==> src/rtl/xif_result_arbiter_pkg.sv <==
`default_nettype none
// +----------------------------------------------------------------------+
// | Module   : xif_result_arbiter_pkg                                    |
// | Brief    : CV-X-IF result layout and width helpers for the result    |
// |            arbiter.                                                  |
// | Revision : 1.0 - initial release                                     |
// +----------------------------------------------------------------------+
package xif_result_arbiter_pkg;

   // Default interface geometry; the arbiter itself is sized by parameters.
   localparam int DEF_HARTID_W = 1;
   localparam int DEF_ID_W     = 4;
   localparam int DEF_RFW_W    = 32;
   localparam int DEF_DUALWR   = 0;

   // Result record, most significant field first (hartid at the top, err at bit 0).
   typedef struct packed {
      logic [DEF_HARTID_W-1:0] hartid;
      logic [DEF_ID_W-1:0]     id;
      logic [DEF_RFW_W-1:0]    data;
      logic [4:0]              rd;
      logic [DEF_DUALWR:0]     we;
      logic [2:0]              ecswe;
      logic [5:0]              ecsdata;
      logic                    exc;
      logic [5:0]              exccode;
      logic                    dbg;
      logic                    err;
   } x_result_t;

   // Packed width of a result for an arbitrary interface geometry.
   function automatic int result_width(input int hartid_w, input int id_w,
                                       input int rfw_w, input int dualwrite);
      return hartid_w + id_w + rfw_w + 5 + (dualwrite + 1) + 3 + 6 + 1 + 6 + 1 + 1;
   endfunction

   // Grant index width; never narrower than one bit.
   function automatic int grant_width(input int num_req);
      return (num_req < 2) ? 1 : $clog2(num_req);
   endfunction

endpackage
`default_nettype wire

==> src/rtl/xif_rr_picker.sv <==
`default_nettype none
// +----------------------------------------------------------------------+
// | Module   : xif_rr_picker                                             |
// | Brief    : Combinational round-robin first-one search starting at    |
// |            ptr and wrapping modulo NUM_REQ.                          |
// | Revision : 1.0 - initial release                                     |
// +----------------------------------------------------------------------+
module xif_rr_picker #(
   parameter int NUM_REQ = 2,
   parameter int IDX_W   = 1
) (
   input  logic [NUM_REQ-1:0] valid,
   input  logic [IDX_W-1:0]   ptr,
   output logic [IDX_W-1:0]   grant,
   output logic               found
);

   // ptr is always below NUM_REQ, so one conditional subtract wraps the sum.
   function automatic int wrap_idx(input int base, input int off);
      int s;
      s = base + off;
      return (s >= NUM_REQ) ? s - NUM_REQ : s;
   endfunction

   // First valid requester at or after ptr wins.
   always_comb begin
      grant = '0;
      found = 1'b0;
      for (int i = 0; i < NUM_REQ; i++) begin
         if (!found && valid[wrap_idx(int'(ptr), i)]) begin
            found = 1'b1;
            grant = IDX_W'(wrap_idx(int'(ptr), i));
         end
      end
   end

endmodule
`default_nettype wire

==> src/rtl/xif_result_arbiter.sv <==
`default_nettype none
// +----------------------------------------------------------------------+
// | Module   : xif_result_arbiter                                        |
// | Brief    : Merges NUM_COP CV-X-IF coprocessor result channels onto   |
// |            one CPU result channel. Round-robin with a grant lock     |
// |            that keeps a stalled result stable; flags requesters that |
// |            drop valid before the handshake.                          |
// | Options  : XIF_RESULT_ARB_OUT_REG_EN - 2-entry skid buffer on the    |
// |            core side (1-cycle latency, ready decoupled from core).   |
// | Revision : 1.0 - initial release                                     |
// +----------------------------------------------------------------------+
module xif_result_arbiter
   import xif_result_arbiter_pkg::*;
#(
   parameter  int NUM_COP        = 2,
   parameter  int X_ID_WIDTH     = 4,
   parameter  int X_HARTID_WIDTH = 1,
   parameter  int X_RFW_WIDTH    = 32,
   parameter  int X_DUALWRITE    = 0,
   localparam int RESULT_W       = result_width(X_HARTID_WIDTH, X_ID_WIDTH,
                                                X_RFW_WIDTH, X_DUALWRITE),
   localparam int GIDX_W         = grant_width(NUM_COP)
) (
   input  logic                              clk_i,
   input  logic                              rst_ni,
   input  logic [NUM_COP-1:0]                cop_result_valid_i,
   output logic [NUM_COP-1:0]                cop_result_ready_o,
   input  logic [NUM_COP-1:0][RESULT_W-1:0]  cop_result_i,
   output logic                              core_result_valid_o,
   input  logic                              core_result_ready_i,
   output logic [RESULT_W-1:0]               core_result_o,
   output logic [GIDX_W-1:0]                 grant_idx_o,
   output logic                              proto_err_o
);

   logic [GIDX_W-1:0] rr_ptr_q;
   logic [GIDX_W-1:0] lock_idx_q;
   logic [GIDX_W-1:0] last_grant_q;
   logic              lock_q;

   logic [GIDX_W-1:0] pick_grant;
   logic              pick_found;
   logic [GIDX_W-1:0] grant;
   logic [GIDX_W-1:0] next_ptr;
   logic              arb_valid;
   logic              arb_ready;
   logic              arb_xfer;
   logic              lock_drop;

   xif_rr_picker #(
      .NUM_REQ (NUM_COP),
      .IDX_W   (GIDX_W)
   ) u_picker (
      .valid (cop_result_valid_i),
      .ptr   (rr_ptr_q),
      .grant (pick_grant),
      .found (pick_found)
   );

   // While locked the held requester owns the output regardless of others;
   // reset masks the arbiter so nothing is offered while rst_ni is low.
   assign grant     = lock_q ? lock_idx_q : pick_grant;
   assign arb_valid = rst_ni & (lock_q ? cop_result_valid_i[lock_idx_q] : pick_found);
   assign lock_drop = lock_q & ~cop_result_valid_i[lock_idx_q];
   assign arb_xfer  = arb_valid & arb_ready;
   assign next_ptr  = (grant == GIDX_W'(NUM_COP - 1)) ? '0 : grant + 1'b1;

   // Error is flagged in the same cycle valid disappears; the lock clears at
   // the following edge, so the pulse is exactly one cycle long.
   assign proto_err_o = lock_drop;

   // Reported index tracks the live grant and otherwise holds the last one.
   assign grant_idx_o = arb_valid ? grant : last_grant_q;

   for (genvar k = 0; k < NUM_COP; k++) begin : g_ready
      assign cop_result_ready_o[k] = arb_valid & arb_ready & (grant == GIDX_W'(k));
   end

   // Round-robin pointer, grant lock and last-grant bookkeeping.
   always_ff @(posedge clk_i or negedge rst_ni) begin
      if (!rst_ni) begin
         rr_ptr_q     <= '0;
         lock_q       <= 1'b0;
         lock_idx_q   <= '0;
         last_grant_q <= '0;
      end else begin
         if (arb_valid) begin
            last_grant_q <= grant;
         end
         if (arb_xfer) begin
            rr_ptr_q <= next_ptr;
            lock_q   <= 1'b0;
         end else if (arb_valid) begin
            lock_q     <= 1'b1;
            lock_idx_q <= grant;
         end else if (lock_drop) begin
            lock_q <= 1'b0;
         end
      end
   end

`ifdef XIF_RESULT_ARB_OUT_REG_EN
   logic [1:0]          fill_q;
   logic [RESULT_W-1:0] head_q;
   logic [RESULT_W-1:0] tail_q;
   logic                push;
   logic                pop;
   logic [RESULT_W-1:0] arb_data;

   // The arbiter sees only buffer space, never the core's ready.
   assign arb_ready           = (fill_q != 2'd2);
   assign arb_data            = cop_result_i[grant];
   assign push                = arb_xfer;
   assign pop                 = (fill_q != 2'd0) & core_result_ready_i;
   assign core_result_valid_o = (fill_q != 2'd0);
   assign core_result_o       = head_q;

   // Two-entry FIFO: head_q drives the core, tail_q catches the skid entry.
   always_ff @(posedge clk_i or negedge rst_ni) begin
      if (!rst_ni) begin
         fill_q <= 2'd0;
         head_q <= '0;
         tail_q <= '0;
      end else begin
         case ({push, pop})
            2'b10: begin
               if (fill_q == 2'd0) begin
                  head_q <= arb_data;
               end else begin
                  tail_q <= arb_data;
               end
               fill_q <= fill_q + 2'd1;
            end
            2'b01: begin
               head_q <= tail_q;
               fill_q <= fill_q - 2'd1;
            end
            2'b11: begin
               if (fill_q == 2'd1) begin
                  head_q <= arb_data;
               end else begin
                  head_q <= tail_q;
                  tail_q <= arb_data;
               end
            end
            default: begin
            end
         endcase
      end
   end
`else
   assign arb_ready           = core_result_ready_i;
   assign core_result_valid_o = arb_valid;
   assign core_result_o       = cop_result_i[grant];
`endif

endmodule
`default_nettype wire

==> config.mk <==
export PLATFORM = ihp-sg13g2
export DESIGN_NAME = xif_result_arbiter
export DESIGN_NICKNAME = d
export VERILOG_FILES = /design/src/rtl/xif_result_arbiter_pkg.sv /design/src/rtl/xif_rr_picker.sv /design/src/rtl/xif_result_arbiter.sv
export SDC_FILE = /design/constraint.sdc
export NUM_CORES = 1
export LEC_CHECK = 0
export BUFFER_PORTS_ARGS = -buffer_cell sg13g2_buf_2
export CAP_MARGIN = 20
export CORE_ASPECT_RATIO = 1.4
export CORE_UTILIZATION = 27
export CTS_CLUSTER_DIAMETER = 60
export DETAILED_ROUTE_END_ITERATION = 10
export PLACE_DENSITY = 0.79
export SETUP_SLACK_MARGIN = 0.4
export SLEW_MARGIN = 20
export SYNTH_ARGS = -nofsm -noshare
export SYNTH_HDL_FRONTEND = slang
export SYNTH_SLANG_ARGS = --single-unit
==> constraint.sdc <==
create_clock -name clk_i -period 1.03 [get_ports clk_i]
set_clock_uncertainty 0.05 [all_clocks]
set_input_delay 0.103 -clock clk_i [delete_from_list [all_inputs] [get_ports clk_i]]
set_output_delay 0.103 -clock clk_i [all_outputs]
set_load 0.02 [all_outputs]
* Yosys cells after proc, flatten, opt, wreduce, memory -nomap -nowiden
Index checks and enable logic that the tools add are counted.
Operators by class: multiply operators 0, div/mod/pow operators 0, $add $sub $neg 4, reduce and logical (&&, ||, !) cells 4, shift-type cells 0, multiplexer cells 23, order comparisons 6, bitwise gates (word level) 8, eq/ne operators 0
Operators by type and width (number):
- 61-bit two-way mux | 2
- 32-bit by 3-bit < comparator with 1-bit output (second input constant) | 2
- 32-bit two-way mux | 2
- 32-bit by 3-bit greater-or-equal comparator with 1-bit output (second input constant) | 1
- 32-bit by 3-bit subtractor with 32-bit output (second input constant) | 1
- 1-bit two-way mux | 19
- 1-bit bitwise AND | 5
- 1-bit by 2-bit < comparator with 1-bit output (second input constant) | 2
- 1-bit NOT | 3
- 3-bit nonzero test | 1
- 1-bit by 2-bit subtractor with 3-bit output (second input constant) | 1
- 1-bit by 1-bit adder with 2-bit output (second input constant) | 1
- 1-bit by 2-bit greater-or-equal comparator with 1-bit output (second input constant) | 1
- 2-bit AND reduction | 1
- 1-bit adder (second input constant) | 1
- 1-bit logical AND | 1
- 1-bit logical NOT | 1
Word-level totals: memory bits (writable) 0, latch bits 0, input port bits 127, register bits after elaboration 4, bits in read-only memories 0, memories kept 0

* Logic depth before layout (Yosys ltp)
Gate-level depths: netlist of run 1.
word-level depth 14, gate-level depth with buffers 5

* Modules after synthesis
A second synthesis of run 1 with hierarchy kept.
Unflattened totals: cell total of the unflattened synthesis 103, area total of the unflattened synthesis 1936.0 µm²
By module, submodules not included:
- xif_result_arbiter | times used 1, seq. area each 196.0 µm², cells an instance 100, area an instance 1908.7 µm²
- xif_rr_picker | times used 1, seq. area each 0.0 µm², cells an instance 3, area an instance 27.2 µm²

* Worst setup path before layout of run 1
No wires, ideal clock.
path kind flip-flop to flip-flop, from register lock_q, to register last_grant_q, setup time 182 ps, slack -157 ps, stages on the path, launching flop included 4, path buffers 0, data required time 798 ps, arrival time 955 ps, period minus slack after synthesis 1187 ps, cells stage by stage dfrbpq_1 and2_1 a221oi_1 a21oi_1
On the way: word-level cells in the longest chain between the ends 3, elaborated cells between the ends (all ways) 4, those cells by class mux: 3; bitwise: 1
RTL lines:
- from (decl) | RTL line xif_result_arbiter.sv:39 | logic lock_q;
- from (signal assigned) | RTL line xif_result_arbiter.sv:83 | lock_q <= 1'b0;
- from (signal assigned) | RTL line xif_result_arbiter.sv:92 | lock_q <= 1'b0;
- from (signal assigned) | RTL line xif_result_arbiter.sv:94 | lock_q <= 1'b1;
- 1-bit two-way mux | RTL line xif_result_arbiter.sv:63 | assign arb_valid = rst_ni & (lock_q ? cop_result_valid_i[lock_idx_q] : pick_found);
- 1-bit bitwise AND | RTL line xif_result_arbiter.sv:63
- via core_result_valid_o | RTL line xif_result_arbiter.sv:29 | output logic core_result_valid_o,
- 1-bit two-way mux
- via grant_idx_o | RTL line xif_result_arbiter.sv:32 | output logic [GIDX_W-1:0] grant_idx_o,
- to (signal assigned) | RTL line xif_result_arbiter.sv:88 | last_grant_q <= grant;
- to (decl) | RTL line xif_result_arbiter.sv:38 | logic [GIDX_W-1:0] last_grant_q;
The timed path passes the listed nets, and every way through them passes these cells. A chain may end at the register's enable or synchronous reset.

* Worst setup path after layout of run 1
from register lock_q, to output cop_result_ready_o[0]
On the way: word-level cells in the longest chain between the ends 4, elaborated cells between the ends (all ways) 6, those cells by class mux: 2; bitwise: 4
RTL lines:
- 1-bit two-way mux | RTL line xif_result_arbiter.sv:63
- 1-bit bitwise AND | RTL line xif_result_arbiter.sv:63
- 1-bit bitwise AND | RTL line xif_result_arbiter.sv:76 | assign cop_result_ready_o[k] = arb_valid & arb_ready & (grant == GIDX_W'(k));
- 1-bit bitwise AND (*) | RTL line xif_result_arbiter.sv:76
- to (decl) | RTL line xif_result_arbiter.sv:27 | output logic [NUM_COP-1:0] cop_result_ready_o,
Mark *: on every way between the ends. The rest lies on a longest branch, timed or not.

==> results of run 1 <==
[stage by stage]
| step | TNS (ns) | util, % | total power (uW) |
|---|---|---|---|
| after floorplan | -0.384 | - | 1660 |
| after global placement | -2.73 | 61.4 | 2150 |
| after detailed placement | -3.97 | 61.4 | 2170 |
| after CTS | -12.75 | 82.6 | 3310 |
| after global routing | -18.84 | 83.6 | 3550 |
| final | -15.81 | 83.6 | 3430 |
[report_power, final]
| group | switching [uW] | total, uW | internal (uW) |
|---|---|---|---|
| sequential | 19.1 | 304 | 285 |
| combinational | 1040 | 2960 | 1920 |
| clock | 50.5 | 167 | 117 |
| total | 1110 | 3430 | 2320 |
[area by class of cell]
cell class / count / area (um^2)
Multi-Input combinational cell: 85 / 1480
Inverter: 3 / 18.1
Sequential cell: 4 / 200
Timing Repair Buffer: 230 / 3270
Fill cell: 171 / 987
Clock buffer: 4 / 50.8
[what timing repair did]
| action | in CTS | in global routing |
|---|---|---|
| pin swaps | 5 | 5 |
| setup endpoints to repair | 70 | 70 |
| resized for setup | 87 | 4 |
| hold buffers | 0 | 0 |
| setup buffers | 11 | 5 |
[placed cells by master (no fill, tap or decap)]
cell type          n
sg13g2_buf_1      18
sg13g2_a21oi_1     1
sg13g2_a221oi_1    1
sg13g2_and2_1      1
sg13g2_buf_4       4
sg13g2_dfrbpq_2    2
sg13g2_mux2_1      2
sg13g2_nor2_2      2
sg13g2_o21ai_1     3
sg13g2_nor2_1      3
sg13g2_mux2_2     61
sg13g2_buf_16      5
sg13g2_nand2b_1    2
sg13g2_inv_1       2
sg13g2_nor2b_1     2
sg13g2_a21oi_2     2
sg13g2_nand2_1     2
sg13g2_nor3_2      2
sg13g2_inv_2       1
sg13g2_nand2_2     1
sg13g2_buf_8      71
sg13g2_buf_2     136
sg13g2_dfrbpq_1    2
[worst min-delay path by stage]
| stage | endpoint | slack [ns] |
|---|---|---|
| after global routing | lock_idx_q | 0.20 |
| after global placement | last_grant_q | 0.25 |
| after CTS | lock_q | 0.15 |
| final | lock_idx_q | 0.18 |
| after floorplan | last_grant_q | 0.15 |
| after detailed placement | last_grant_q | 0.25 |
[flip-flops by register name (all words and copies together), names as in the netlist]
register	count
last_grant_q	1
lock_idx_q	1
rr_ptr_q	1
lock_q	1
[critical path, stage by stage (launching register included)]
cell and delay [ns]:
sg13g2_dfrbpq_2 0.18, sg13g2_buf_1 0.08, sg13g2_buf_2 0.09, sg13g2_and2_1 0.08
sg13g2_a221oi_1 0.18, sg13g2_buf_2 0.14, sg13g2_nand2_2 0.09, sg13g2_nor2_2 0.08
sg13g2_buf_8 0.09
[routing by layer]
layer   global-route usage [%]  vias up
Metal1                       -      824
Metal2                    36.8      879
Metal4                    1.57        5
Metal5                       0        -
Metal3                    16.3      108
[cell usage after synthesis]
| library cell | count |
|---|---|
| sg13g2_nor2_1 | 5 |
| sg13g2_nand2b_1 | 2 |
| sg13g2_nand2_2 | 1 |
| sg13g2_nand2_1 | 2 |
| sg13g2_a21oi_1 | 3 |
| sg13g2_nor3_1 | 2 |
| sg13g2_a221oi_1 | 1 |
| sg13g2_dfrbpq_1 | 4 |
| sg13g2_buf_4 | 3 |
| sg13g2_nor2b_1 | 2 |
| sg13g2_and2_1 | 1 |
| sg13g2_o21ai_1 | 3 |
| sg13g2_inv_1 | 3 |
| sg13g2_buf_8 | 4 |
| sg13g2_mux2_1 | 63 |
[cells by family (layout without fill, tap and decap cells)]
group	count (synthesis)	count (layout)	synth area share [%]
buffers and inverters	10	237	9.14
AND/OR/NAND/NOR	15	15	7.42
multiplexers	63	63	67.7
AO/OA/AOI/OAI	7	7	4.09
flip-flops	4	4	11.6
==> results.json, run 1 <==
{
  "area_growth_pct": 198,
  "pins_over_their_fanout_limit": 0,
  "grt-ovfl-total": 0,
  "horizontal_extent_of_the_die_um": 102,
  "grt_first_pass_wirelength_um": 16900,
  "netlist-cell-type-count": 15,
  "final.period_utilization_pct": 127,
  "regToRegStartpoint": "lock_q",
  "setup_viol_count_final": 67,
  "critical_path.max_fanout": 4,
  "io_buffer_count": 192,
  "number_of_global_route_vias_before_repair": 1821,
  "vdd.ir_drop.worst_mv": 5.12,
  "tritoncts.num_buffers": 3,
  "clock.fmax_ghz": 0.765,
  "clock_path_buffers": 2,
  "antenna_cells": 0,
  "initial_antenna_violation_count": 0,
  "detail_route.wl_per_cell_um": 37.9,
  "worst_hold_startpoint": "core_result_ready_i",
  "endpoint_kind": "output pin",
  "final.hold.worst_slack_ns": 0.180,
  "yosysWarningCount": 1,
  "worst_r2r_endpoint": "rr_ptr_q",
  "timing.critical_path.required_ns": 0.88,
  "dieArea_mm2": 0.0131,
  "setup.reg_to_reg.worst_slack_ns": -0.27,
  "p_leak_uw": 0.152,
  "via_count": 1816,
  "failed_checks": "setup timing",
  "die_height_um": 129,
  "whs_path_depth": 3,
  "worst_slack_ns": -0.277,
  "gp_weighted_congestion": 0.644,
  "clkLatencyLatePin_ns": 0.16,
  "finalHoldViolCount": 0,
  "wl_metal4_um": 759,
  "synth.area.top_cells": "sg13g2_mux2_1, sg13g2_dfrbpq_1, sg13g2_buf_8",
  "final_max_slew_viol_count": 0,
  "min_period_ns": 1.31,
  "setup.worst_path.class": "register to output pin",
  "max-slew-margin-rel_pct": 93.8,
  "maximum_number_of_pins_on_one_net_before_global_route_repair": 9,
  "drtAntennaViolNets": 0,
  "syn_inst": 99,
  "drt-initial-drc-count": 173,
  "numClockSinks": 4,
  "dpl_cells": 306,
  "post_synth_instance_area_mm2": 0.00169,
  "dp_hpwl_um": 8570,
  "timing.critical_path.from": "lock_q",
  "boundaryPins": 193,
  "cts-htree-levels": 1,
  "placement_cell_area_mm2": 0.00369,
  "drc_errors": 0,
  "floorplan.rows": 24,
  "cts_tree": "done",
  "totalWireLength_um": 12300,
  "grt_use_total_pct": 12.7,
  "crit_end": "cop_result_ready_o[0]",
  "max_slew.worst_pin.slew_ns": 0.155,
  "final_cell_count_no_fill": 326,
  "core_region_area_mm2": 0.00601,
  "run_status": "complete, but fails checks",
  "synth-seq-cells": 4,
  "cts.clk_slew.worst_paths_ns": 0.03,
  "preCtsSetupSlack_ns": -0.0974,
  "rsz_0062_raised_after_global_routing": "true",
  "highest-signal-layer": "Metal5",
  "critPathLaunchType": "register",
  "hold_class": "input port to register",
  "routedLengthmetal2_um": 6940,
  "vias_per_cell": 5.57,
  "worstRegToRegCells": 9,
  "finish.net_count": 454,
  "power_per_cell_area_mw_per_mm2": 684,
  "seq_area_frac_synth_pct": 11.6,
  "worst_ep_arrival_time_ns": 1.15,
  "cts-root-buf": "sg13g2_buf_4",
  "final_area_mm2": 0.00502,
  "layout-drive-gt1-share_pct": 88.0,
  "synth_top_area_cell": "sg13g2_mux2_1",
  "starting_utilization_of_the_core_area_pct": 28.1,
  "synth_area_per_cell_um2": 17.0,
  "metal3_wirelength_um": 4630,
  "synth_top_cell_area_share_pct": 67.7,
  "synth.net_count": 226,
  "detailedRoute.firstPassIterationCount": 4,
  "tap-cell-count": 0,
  "timing.max_cap.violations": 0
}
(Power assumes the default switching activity.)
==> inputs of run 2 (changes only) <==
Settings changed: GPL_TIMING_DRIVEN from default to 0.
==> results.json, run 2 (same netlist as run 1, synthesis figures left out) <==
{
  "tap-cell-count": 0,
  "numClockSinks": 4,
  "setup_viol_count_final": 68,
  "horizontal_extent_of_the_die_um": 102,
  "timing.max_cap.violations": 0,
  "max-slew-margin-rel_pct": 92.4,
  "failed_checks": "setup timing",
  "core_region_area_mm2": 0.00601,
  "critPathLaunchType": "register",
  "cts-htree-levels": 1,
  "cts_hold_repair.buffers": 0,
  "starting_utilization_of_the_core_area_pct": 28.1,
  "drt-initial-drc-count": 148,
  "placement_cell_area_mm2": 0.00376,
  "maximum_number_of_pins_on_one_net_before_global_route_repair": 9,
  "sum_of_internal_switching_and_leakage_power_uw": 3830,
  "hold_class": "input port to asynchronous set/reset pin",
  "drc_errors": 0,
  "io_buffer_count": 192,
  "gp_weighted_congestion": 0.633,
  "finalSetupTns_ns": -26.20,
  "vdd.ir_drop.worst_mv": 7.56,
  "floorplan.rows": 24,
  "clkLatencyLatePin_ns": 0.16,
  "preCtsSetupSlack_ns": -0.801,
  "finalHoldViolCount": 0,
  "cts.clk_slew.worst_paths_ns": 0.03,
  "rsz_0062_raised_after_global_routing": "true",
  "antenna_cells": 0,
  "cts_tree": "done",
  "dp_hpwl_um": 8350,
  "timing.critical_path.required_ns": 0.88,
  "vias_per_cell": 5.48,
  "power_per_cell_area_mw_per_mm2": 722,
  "p_leak_uw": 0.143,
  "die_height_um": 129,
  "max_slew.worst_pin.slew_ns": 0.190,
  "leading_cell_types_in_the_layout_fill_and_taps_excluded": "sg13g2_buf_2, sg13g2_buf_8, sg13g2_mux2_2",
  "dieArea_mm2": 0.0131,
  "drtAntennaViolNets": 0,
  "critical_path.max_fanout": 8,
  "grt-ovfl-total": 0,
  "final_area_mm2": 0.00530,
  "endpoint_kind": "output pin",
  "final.period_utilization_pct": 142,
  "detail_route.wl_per_cell_um": 40.1,
  "layout-drive-gt1-share_pct": 90.9,
  "run_status": "complete, but fails checks",
  "clock.fmax_ghz": 0.685,
  "wl_metal4_um": 664,
  "grt_first_pass_wirelength_um": 16000,
  "worst_ep_arrival_time_ns": 1.31,
  "detailedRoute.firstPassIterationCount": 4,
  "pins_over_their_fanout_limit": 0,
  "final_common_cell": "sg13g2_buf_2",
  "min_period_ns": 1.46,
  "totalWireLength_um": 12800,
  "area_growth_pct": 214,
  "final_max_slew_viol_count": 0,
  "worst_slack_ns": -0.430,
  "number_of_global_route_vias_before_repair": 1727,
  "grt_use_total_pct": 12.0,
  "metal3_wirelength_um": 4960,
  "finish.net_count": 448,
  "boundaryPins": 193,
  "tritoncts.num_buffers": 3,
  "setup.worst_path.class": "register to output pin",
  "clock_path_buffers": 2,
  "via_count": 1754,
  "initial_antenna_violation_count": 0,
  "routedLengthmetal2_um": 7200,
  "cts-root-buf": "sg13g2_buf_4"
}
run 2: cell types whose count changed in the layout (fill, tap and decap cells not counted), sizes merged:
cell / change
buf: -6
run 2: final timing paths:
path	startpoint	end	slack, ns	cells after the start
min in group clk_i	cop_result_valid_i[1]	lock_q	0.16	3
max	lock_q	core_result_o[8]	-0.43	8
min	rst_ni	rr_ptr_q	0.14	1
max reg2reg	lock_q	rr_ptr_q	-0.27	9
min reg2reg	rr_ptr_q	rr_ptr_q	0.30	1
max in group asynchronous	rst_ni	lock_idx_q	0.77	1
run 2: routing by layer:
| metal | up-vias | GRT usage (%) | part of all wire, % |
|---|---|---|---|
| Metal5 | - | 0 | 0 |
| Metal4 | 0 | 0.509 | 5.2 |
| Metal3 | 81 | 16.2 | 39 |
| Metal2 | 858 | 34.3 | 56 |
| Metal1 | 815 | - | - |
run 2: worst max-delay path, stage by stage (launching register included):
cell and delay (ns):
sg13g2_dfrbpq_2 0.19, sg13g2_nand2b_1 0.11, sg13g2_o21ai_1 0.19, sg13g2_buf_8 0.13, sg13g2_buf_16 0.09, sg13g2_buf_16 0.08
sg13g2_buf_16 0.07, sg13g2_mux2_2 0.20, sg13g2_buf_8 0.09
run 2: repair_timing:
item | in CTS | in global routing
pin swaps | 3 | 4
resized for setup | 96 | 19
endpoints found under the setup margin | 70 | 70
setup buffers | 8 | 10
run 2: cell type report:
type / count / area, um^2
timing repair buffer: 217 / 3270
multi-input combinational: 85 / 1470
fill: 162 / 706
buffer: 7 / 296
sequential: 4 / 200
clock buffer: 4 / 50.8
inverter: 3 / 18.1
run 2: report_power, final:
group | switching [uW] | total, uW | internal, uW
Combinational | 1110 | 3340 | 2220
Sequential | 37.1 | 323 | 286
Clock | 54.1 | 171 | 117
Total | 1200 | 3830 | 2630
run 2: metrics by stage:
stage,hold slack [ns],cells,utilization (%)
final,0.135,320,88.3
after global routing,0.137,320,88.3
after CTS,0.125,310,84.6
after detailed placement,0.256,298,62.7
after global placement,0.248,291,61.8
after floorplan,0.150,99,-
==> inputs of run 3 (changes only) <==
Settings changed: CORE_ASPECT_RATIO 1.4 to default.
==> results.json, run 3 (same netlist as run 1, synthesis figures left out) <==
{
  "number_of_global_route_vias_before_repair": 2027,
  "endpoint_kind": "output pin",
  "drc_errors": 0,
  "slowest_delay_ns": 0.20,
  "clock.fmax_ghz": 0.703,
  "run_status": "complete, but fails checks",
  "worst_r2r_endpoint": "rr_ptr_q",
  "vias_per_cell": 6.07,
  "horizontal_extent_of_the_die_um": 114,
  "worst_ep_arrival_time_ns": 1.27,
  "critical_path.max_fanout": 8,
  "core_region_area_mm2": 0.00595,
  "grt_util_metal2_pct": 34.0,
  "timing.max_cap.violations": 0,
  "placement_cell_area_mm2": 0.00376,
  "timing.critical_path.required_ns": 0.88,
  "dp_hpwl_um": 9880,
  "setup_viol_count_final": 68,
  "globalRoute.busiestLayer": "Metal2",
  "antenna_cells": 0,
  "metal4_usage_pct": 0.703,
  "multiInputGateArea_mm2": 0.00147,
  "finalHoldViolCount": 0,
  "cts_tree": "done",
  "final.hold.worst_slack_ns": 0.139,
  "initial_antenna_violation_count": 0,
  "hold_class": "input port to asynchronous set/reset pin",
  "final_max_slew_viol_count": 0,
  "starting_utilization_of_the_core_area_pct": 28.4,
  "vdd.ir_drop.worst_mv": 7.65,
  "maximum_number_of_pins_on_one_net_before_global_route_repair": 9,
  "layout.area.seq_um2": 200,
  "grt-ovfl-total": 0,
  "crit_end": "core_result_o[42]",
  "final_area_mm2": 0.00522,
  "final_common_cell": "sg13g2_buf_2",
  "cts.clk_slew.worst_paths_ns": 0.03,
  "min_period_ns": 1.42,
  "critPathSlowestCell": "sg13g2_dfrbpq_2",
  "failed_checks": "setup timing",
  "setup.reg_to_reg.worst_slack_ns": -0.24,
  "gp_weighted_congestion": 0.759,
  "worstRegToRegCells": 9,
  "final.period_utilization_pct": 138,
  "pins_over_their_fanout_limit": 0,
  "max_slew.worst_pin.slew_ns": 0.174,
  "leading_cell_types_in_the_layout_fill_and_taps_excluded": "sg13g2_buf_2, sg13g2_buf_8, sg13g2_mux2_2",
  "boundaryPins": 193,
  "detailedRoute.firstPassIterationCount": 4,
  "io_buffer_count": 192,
  "area_growth_pct": 210,
  "drtAntennaViolNets": 0,
  "setup.worst_path.class": "register to output pin",
  "timing.critical_path.from": "lock_q",
  "finish.net_count": 451,
  "grt_use_total_pct": 15.1,
  "numClockSinks": 4,
  "detail_route.wl_per_cell_um": 49.0,
  "drt-initial-drc-count": 157,
  "layout-drive-gt1-share_pct": 88.9,
  "critPathLaunchType": "register",
  "rsz_0062_raised_after_global_routing": "true",
  "die_height_um": 114,
  "max-slew-margin-rel_pct": 93.1,
  "nFillCells": 148,
  "p_leak_uw": 0.145,
  "grt_first_pass_wirelength_um": 19400,
  "worstPathCellList": "nand2b_1, o21ai_1, buf_8, buf_16, buf_16, buf_16, mux2_2, buf_8",
  "cts_hold_repair.buffers": 0,
  "totalWireLength_um": 15800,
  "grt_util_metal3_pct": 26.4,
  "cts-htree-levels": 1,
  "worst_slack_ns": -0.391,
  "dieArea_mm2": 0.0130,
  "clkLatencyLatePin_ns": 0.16,
  "tap-cell-count": 0,
  "cts-root-buf": "sg13g2_buf_4",
  "regToRegStartpoint": "lock_q",
  "tritoncts.num_buffers": 3,
  "power_per_cell_area_mw_per_mm2": 730,
  "via_count": 1961,
  "floorplan.rows": 20,
  "clock_path_buffers": 2,
  "path_common_cell": "sg13g2_buf_16"
}
[run 3: changes by cell type in the layout (fill, tap and decap cells not counted), sizes merged]
cell  delta
buf      +3
[run 3: critical path, delay by kind of cell (launching register included)]
family | cells | cell delay [ns]
AO/OA/AOI/OAI | 1 | 0.16
flip-flops | 1 | 0.20
buffers and inverters | 5 | 0.45
multiplexers | 1 | 0.20
AND/OR/NAND/NOR | 1 | 0.09
[run 3: power by group]
part           internal (uW)  total, uW  switching, uW
Sequential               286        319           33.2
Clock                    117        167           50.1
Combinational           2170       3330           1160
[run 3: worst min path at each step]
stage / to / slack [ns] / depth (start not counted)
2_1_floorplan: last_grant_q / 0.15 / 0
3_3_place_gp: last_grant_q / 0.25 / 2
3_5_place_dp: last_grant_q / 0.25 / 2
4_1_cts: lock_q / 0.11 / 3
5_1_grt: lock_idx_q / 0.14 / 1
6_report: last_grant_q / 0.14 / 1
[run 3: what timing repair did]
item / 4_1_cts / 5_1_grt
setup buffers: 11 / 10
gates cloned: 0 / 0
gates resized for setup: 95 / 14
pin swaps: 2 / 5
setup endpoints to repair: 70 / 70
[run 3: cell type report]
cell class	instances	area share [%]
repair buffers	220	61.1
multi-input cells	85	28.2
plain buffers	7	5.66
flip-flops and latches	4	3.82
clock buffers	4	0.973
inverters	3	0.313
[run 3: per-stage QoR]
step           worst slack [ns]  cells  TNS, ns  power, uW  utilization (%)
2_1_floorplan            -0.120     99   -0.384       1660                -
3_3_place_gp            -0.0836    291    -4.02       2260             62.4
3_5_place_dp             -0.780    298   -38.49       2340             63.3
4_1_cts                  -0.320    313   -18.64       3510             84.4
5_1_grt                  -0.419    323   -25.47       3900             87.8
6_report                 -0.391    323   -23.00       3810             87.8
[run 3: routing by layer]
metal,up-vias,wire (um)
Metal1,816,-
Metal2,1008,7110
Metal3,137,7580
Metal4,0,1130
Metal5,-,0
